**config.mk**
```make
export PLATFORM = asap7
export DESIGN_NAME = shreg_tx_sched
export DESIGN_NICKNAME = d
export VERILOG_FILES = /design/src/rtl/shreg_pkg.sv /design/src/rtl/shreg_core.sv /design/src/rtl/shreg_tx_sched.sv
export SDC_FILE = /design/constraint.sdc
export NUM_CORES = 1
export LEC_CHECK = 0
export ABC_AREA = 1
export BUFFER_PORTS_ARGS = -buffer_cell BUFx2_ASAP7_75t_R
export CORE_ASPECT_RATIO = 1.5
export CORE_MARGIN = 1
export CORE_UTILIZATION = 50
export CORNER = WC
export CTS_CLUSTER_SIZE = 16
export DETAILED_ROUTE_END_ITERATION = 10
export PLACE_DENSITY = 0.76
export SLEW_MARGIN = 20
export SYNTH_ARGS = -nofsm -noshare
export SYNTH_HDL_FRONTEND = slang
export SYNTH_HIERARCHICAL = 1
export SYNTH_MINIMUM_KEEP_SIZE = 0
export SYNTH_SLANG_ARGS = --single-unit
export TNS_END_PERCENT = 10
```
**constraint.sdc**
```tcl
# times in ps, capacitances in fF
create_clock -name clk -period 985 [get_ports clk]
set_input_delay 147.75 -clock clk [delete_from_list [all_inputs] [get_ports clk]]
set_output_delay 147.75 -clock clk [all_outputs]
set_load 2 [all_outputs]
```
**src/rtl/shreg_pkg.sv**
```systemverilog
// Shared definitions for the shift-register transmit scheduler:
// register command encoding, scheduler state type and the arbitration rule.
package shreg_pkg;

    // Command driven into the shift register every cycle.
    localparam logic [1:0] SEL_IDLE = 2'b00;  // hold contents
    localparam logic [1:0] SEL_LOAD = 2'b01;  // parallel load
    localparam logic [1:0] SEL_SHR  = 2'b10;  // shift right, 0 into MSB
    localparam logic [1:0] SEL_CLR  = 2'b11;  // force to zero

    typedef enum logic [1:0] {
        IDLE  = 2'b00,
        LOAD  = 2'b01,
        SHIFT = 2'b10,
        CLEAR = 2'b11
    } tx_state_t;

    // Round-robin pick between two requesters: a lone requester wins,
    // under contention the one that was not granted last wins.
    function automatic logic rr_pick(input logic [1:0] req, input logic last_id);
        logic winner;
        winner = 1'b0;
        if (req == 2'b01) begin
            winner = 1'b0;
        end else if (req == 2'b10) begin
            winner = 1'b1;
        end else begin
            winner = ~last_id;
        end
        return winner;
    endfunction

endpackage

```
**src/rtl/shreg_core.sv**
```systemverilog
// WIDTH-bit shift register executing the sel command each cycle:
// hold, parallel load, shift right with zero fill, or clear.
module shreg_core
    import shreg_pkg::*;
#(
    parameter int WIDTH = 4
) (
    input  logic             clk,
    input  logic             rst_n,
    input  logic [1:0]       sel,
    input  logic [WIDTH-1:0] pdata,
    output logic             lsb
);

    logic [WIDTH-1:0] data;

    // Register update according to the command; reset empties the register.
    always_ff @(posedge clk or negedge rst_n) begin
        if (!rst_n) begin
            data <= '0;
        end else begin
            case (sel)
                SEL_LOAD: data <= pdata;
                SEL_SHR:  data <= {1'b0, data[WIDTH-1:1]};
                SEL_CLR:  data <= '0;
                default:  data <= data;
            endcase
        end
    end

    // Only the LSB leaves the register: it is the bit on the serial line.
    assign lsb = data[0];

endmodule

```
**src/rtl/shreg_tx_sched.sv**
```systemverilog
// Two-requester round-robin scheduler sharing one shift register for
// parallel-to-serial transmission.
// Serial handshake: a bit is transferred on every rising edge where
// ser_valid & ser_ready are both high; while ser_valid is high and ser_ready
// is low, ser_out and ser_last hold steady and the register does not move.
module shreg_tx_sched
    import shreg_pkg::*;
#(
    parameter int WIDTH    = 4,
    parameter bit CLEAR_EN = 1'b1
) (
    input  logic             clk,
    input  logic             rst_n,
    input  logic [1:0]       req,
    input  logic [WIDTH-1:0] pdata0,
    input  logic [WIDTH-1:0] pdata1,
    output logic [1:0]       grant,
    output logic             busy,
    output logic             ser_out,
    output logic             ser_valid,
    input  logic             ser_ready,
    output logic             ser_last,
    output logic             done,
    output logic             done_id,
    output logic [1:0]       sel
);

    localparam int CW = $clog2(WIDTH);
    localparam logic [CW-1:0] LAST_CNT = CW'(WIDTH - 1);

    tx_state_t        state;
    tx_state_t        state_nxt;
    logic [CW-1:0]    cnt;
    logic             last_id;
    logic             last_accept;
    logic             reg_lsb;
    logic [WIDTH-1:0] load_word;

    // Word of the granted requester feeds the parallel load.
    assign load_word = grant[1] ? pdata1 : pdata0;

    shreg_core #(
        .WIDTH(WIDTH)
    ) u_core (
        .clk   (clk),
        .rst_n (rst_n),
        .sel   (sel),
        .pdata (load_word),
        .lsb   (reg_lsb)
    );

    // Next state, register command and serial handshake outputs.
    always_comb begin
        state_nxt   = state;
        sel         = SEL_IDLE;
        ser_valid   = 1'b0;
        ser_last    = 1'b0;
        last_accept = 1'b0;
        case (state)
            IDLE: begin
                if (|req) begin
                    state_nxt = LOAD;
                end
            end
            LOAD: begin
                sel       = SEL_LOAD;
                state_nxt = SHIFT;
            end
            SHIFT: begin
                ser_valid = 1'b1;
                ser_last  = (cnt == LAST_CNT);
                if (ser_ready) begin
                    sel = SEL_SHR;
                    if (cnt == LAST_CNT) begin
                        last_accept = 1'b1;
                        state_nxt   = CLEAR_EN ? CLEAR : IDLE;
                    end
                end
            end
            CLEAR: begin
                sel       = SEL_CLR;
                state_nxt = IDLE;
            end
            default: begin
                state_nxt = IDLE;
            end
        endcase
    end

    // Serial line is forced low whenever no bit is being offered.
    assign ser_out = ser_valid & reg_lsb;
    assign busy    = (state != IDLE);

    // State register.
    always_ff @(posedge clk or negedge rst_n) begin
        if (!rst_n) begin
            state <= IDLE;
        end else begin
            state <= state_nxt;
        end
    end

    // Bit counter: cleared on load, advanced per accepted bit, never wraps.
    always_ff @(posedge clk or negedge rst_n) begin
        if (!rst_n) begin
            cnt <= '0;
        end else if (state == LOAD) begin
            cnt <= '0;
        end else if (state == SHIFT && ser_ready && cnt != LAST_CNT) begin
            cnt <= cnt + CW'(1);
        end
    end

    // Arbiter: grant registered on leaving IDLE, dropped as done pulses.
    // last_id resets to 1 so requester 0 wins the first contention.
    always_ff @(posedge clk or negedge rst_n) begin
        if (!rst_n) begin
            grant   <= 2'b00;
            last_id <= 1'b1;
        end else if (state == IDLE && |req) begin
            grant   <= rr_pick(req, last_id) ? 2'b10 : 2'b01;
            last_id <= rr_pick(req, last_id);
        end else if (last_accept) begin
            grant <= 2'b00;
        end
    end

    // Completion pulse one cycle after the last bit is accepted; id is held.
    always_ff @(posedge clk or negedge rst_n) begin
        if (!rst_n) begin
            done    <= 1'b0;
            done_id <= 1'b0;
        end else begin
            done <= last_accept;
            if (last_accept) begin
                done_id <= grant[1];
            end
        end
    end

endmodule

```
[After elaboration in Yosys (flattened, before gate mapping)]
Index checks and enable logic that the tools add are counted.
Storage, ports and cells
  register bits: 13
  logic and storage cells: 54
  input port bits: 13
Operators by class
  bitwise operators: 2
  eq/ne operators: 13
  multiplexer cells: 21
  add/subtract/negate cells: 1
  reduce and logical (&&, ||, !) cells: 10
Operator list (count)
  2-bit two-way mux: 9
  2-bit == test (second input constant): 6
  4-bit one-hot mux with 3 select lines: 1
  1-bit two-way mux: 8
  2-bit != test (second input constant): 4
  2-bit one-hot mux with 4 select lines: 1
  2-bit by 1-bit == test with 1-bit output (second input constant): 3
  2-bit one-hot mux with 3 select lines: 1
  2-bit nonzero test: 3
  4-bit two-way mux: 1
  1-bit logical AND: 3
  3-bit AND reduction: 1
  3-bit nonzero test: 1
  2-bit by 1-bit adder with 2-bit output (second input constant): 1
  2-bit zero test: 1
  2-bit OR reduction: 1
  1-bit AND: 1
  1-bit NOT: 1

[Depth between registers and ports, before layout]
  depth after elaboration: 6
  gate-level depth with buffers: 7

[By module]
Netlist, hierarchy kept.
Modules (own cells, without submodules)
  shreg_tx_sched: instances 1, area an instance 8.471 um2, cells an instance 65, sequential area each 3.412 um2
  shreg_core: instances 1, area an instance 4.534 um2, cells an instance 29, sequential area each 1.516 um2

[Least setup slack after synthesis]
Ideal clock, no wire load.
  path type: register to output
  from: register cnt[0]
  to: output port ser_last
  buffers on the path: 0
  path slack: 635.2 ps
  stages on the path, launching flop included: 4
  data arrival time: 202.0 ps
  cells stage by stage: DFFASRHQNx1 NOR2x1 INVx1 NOR2x1
Between the ends
  cells in the longest elaborated chain, start to end: 2
RTL lines
  from (decl): line shreg_tx_sched.sv:33  | logic [CW-1:0] cnt;
  from (signal assigned): line shreg_tx_sched.sv:110  | cnt <= cnt + CW'(1);
  2-bit == test: line shreg_tx_sched.sv:71  | ser_last = (cnt == LAST_CNT);
  1-bit two-way mux: line shreg_tx_sched.sv:59  | case (state)
  to (decl): line shreg_tx_sched.sv:22  | output logic ser_last,
No other way between the ends.

[Final worst setup path]
  from: register state[0]
  to: output port sel[1]
Between the ends
  cells in the longest elaborated chain, start to end: 2
  elaborated cells on any way between the ends: 4
  classes of those cells: 3 x eq/ne; 1 x mux
RTL lines
  from (decl): line shreg_tx_sched.sv:31  | tx_state_t state;
  from (signal assigned): line shreg_tx_sched.sv:99  | state <= state_nxt;
  2-bit == test / 2-bit by 1-bit == test with 1-bit output (equally long branches): line shreg_tx_sched.sv:59
  2-bit one-hot mux with 3 select lines *: line shreg_tx_sched.sv:59
  to (decl): line shreg_tx_sched.sv:25  | output logic [1:0] sel
Mark *: on every way between the ends. The rest lies on a longest branch, timed or not.

==> results_dict.tcl <==
set metrics [dict create \
    clk_pin_slew_ps 35 \
    rows 22 \
    p_leak_uw 0.1314 \
    cts_setup_buffers 0 \
    first_pass_iters 2 \
    totalWireLength_um 211 \
    period_share_pct 53.29 \
    drive_above_1_share_pct 35.20 \
    die_x_um 6.164 \
    status "finished, final reports clean" \
    wl_per_cell_um 1.249 \
    post-route-min-period_ps 524.9 \
    wl_m4_um 14 \
    cp_cell_sequence "INVx4 > OA21x2 > BUFx2" \
    ios 23 \
    worst_slack_ps 460.1 \
    pre_cts_slack_ps 532.7 \
    yosysWarnings 33 \
    cts_resized 0 \
    dieArea_um2 50.83 \
    crit_start "state[0]" \
    drt-m2-wl_um 63 \
    drtAntennaViolNets 0 \
    drv_slew 0 \
    cp.required_ps 837 \
    gp_congestion 0.4887 \
    cts_tree "built" \
    grt_max_degree 14 \
    end_kind "output port" \
    tightest_slew_ps 138.5 \
    slowest_delay_ps 148 \
    cts_inserted_buffers 3 \
    clock.fmax_ghz 1.905 \
    slowest_stage "DFFASRHQNx1" \
    worstSetupPathType "flip-flop to output port" \
    synth_cells 94 \
    worstSkewPairLatency_ps 60 \
    area_growth_pct 21.64 \
    cts.sink_count 13 \
    ys_seq_area_share_pct 37.89 \
    setup_tns_ps 0 \
    syn_area_per_cell_um2 0.1384 \
    routed-via-count 830 \
    whs_endpoint "grant[0]" \
    grt_remaining_overflow 0 \
    hold_violations 0 \
    ctsHoldBuffers 0 \
    start_util_pct 53.35 \
    p_per_area_nw_per_um2 4803 \
    cts_htree_levels 1 \
    dieHeight_um 8.246 \
    fp.coreArea_um2 24.38 \
    finalSetupViolations 0 \
    nets 139 \
    cts_buffer_depth 2 \
    rsz0062_at_grt "no" \
    via_per_inst 4.911 \
    routed.top_layer "M5" \
    regToRegSetupSlack_ps 597 \
    hold_start "grant[0]" \
    clock-skew-final_ps 4.329 \
    wl_m3_um 119 \
    vdd_drop_max_uv 2232 \
    maxCapViolCount 0 \
    crit_arrival_ps 377 \
    dpl.hpwl_um 183.2 \
    cts-root-buf "BUFx2" \
    drt_iter0_markers 4 \
    min_path_type "flip-flop to flip-flop" \
    antenna_cells 0 \
    r2r-start "state[0]" \
    synthesis.area_um2 13.01 \
    port_buffers 22 \
    reg2reg_depth 5 \
    globalRouteTotalUtil_pct 5.716 \
    first_global_vias 864 \
    grt_pass1_wl_um 347 \
    synth_seq_cells 13 \
    drc 0 \
    crit_fanout 10 \
    startpoint_type "flip-flop" \
    rr_endpoint "u_core/data[0]" \
    synth_cell_type_count 23 \
    relSlewSlack_pct 56.70 \
    whs_path_depth 1 \
]
==> routing by layer <==
layer / vias up / track usage, %
M7: - / 0
M6: 0 / 0
M5: 0 / 3.448
M4: 16 / 2.285
M3: 40 / 13.04
M2: 439 / 8.717
M1: 335 / -
==> worst max-delay path by stage <==
| stage | end | slack (ps) | cells past startpoint |
|---|---|---|---|
| floorplan | ser_last | 635 | 3 |
| global placement | sel[1] | 540 | 3 |
| detailed placement | sel[1] | 533 | 3 |
| CTS | sel[1] | 459 | 3 |
| global route | sel[1] | 448 | 3 |
| finish | sel[1] | 460 | 3 |
==> area by class of cell <==
cell class | instances | area [µm²]
sequential | 13 | 4.928
tap | 44 | 1.283
multi-input combinational | 57 | 6.342
tie | 13 | 0.5686
timing repair buffer | 22 | 1.604
inverter | 16 | 0.8019
clock buffer | 4 | 0.2916
fill | 137 | 8.558
==> sequential cells by signal, indices dropped and copies added, names as in the netlist <==
name         cells
state            2
grant            2
cnt              2
last_id          1
done             1
u_core/data      4
done_id          1
==> where the power goes <==
| part | internal, µW | leakage (µW) | switching [µW] |
|---|---|---|---|
| combinational | 18.8 | 0.0986 | 25.2 |
| sequential | 19.1 | 0.0289 | 5.88 |
| clock | 3.20 | 0.00377 | 3.67 |
==> synth_stat cells <==
library cell / number / area, µm²
AND2x2: 6 / 0.5249
AND2x4: 1 / 0.1458
AND3x1: 3 / 0.2624
AO21x1: 7 / 0.6124
BUFx12f: 1 / 0.2624
BUFx2: 2 / 0.1458
BUFx6f: 3 / 0.4374
DFFASRHQNx1: 13 / 4.928
INVx1: 12 / 0.5249
INVx2: 2 / 0.1166
INVx3: 1 / 0.07290
INVx4: 1 / 0.08748
NAND2x1: 13 / 1.137
NAND2x2: 2 / 0.2916
NAND3x1: 8 / 1.283
NAND3x2: 1 / 0.2916
NOR2x1: 3 / 0.2624
NOR2x2: 1 / 0.1458
OA21x2: 2 / 0.2041
OAI21x1: 8 / 0.9331
OR3x1: 1 / 0.08748
TIEHIx1: 2 / 0.08748
XOR2x2: 1 / 0.1604
==> through the flow <==
step	hold WS (ps)	utilization, %	power (µW)	area [µm²]	instances
6_report	81.90	64.89	75.98	15.82	169
5_1_grt	84.68	64.89	79.00	15.82	169
4_1_cts	82.85	64.89	76.61	15.82	169
3_5_place_dp	83.62	63.70	69.66	15.53	165
3_3_place_gp	82.68	63.70	68.96	15.53	165
2_1_floorplan	79.03	-	67.23	13.49	105
==> layout by cell type, fill, tap and decap left out, drive strengths merged <==
cell type,instances
XOR2,1
TIEHI,13
DFFASRHQN,13
NOR2,4
AND2,7
NAND2,15
OR3,1
BUF,26
NAND3,9
OAI21,8
INV,16
OA21,2
AO21,7
AND3,3
==> kinds of logic after synthesis <==
| group | synth area share (%) |
|---|---|
| other | 0.6726 |
| and+or+nand+nor | 34.08 |
| AOI/OAI and AO/OA | 13.45 |
| DFF | 37.89 |
| xor gates and xnor gates | 1.233 |
| buffers and inverters | 12.67 |
==> worst max-delay path, delay by kind of cell, from the launching register on <==
kind / cells / cell delay [ps]
flops: 1 / 148
buf+inv: 2 / 97
compound gates: 1 / 70
No activity file was read; power rests on OpenSTA's default activity.
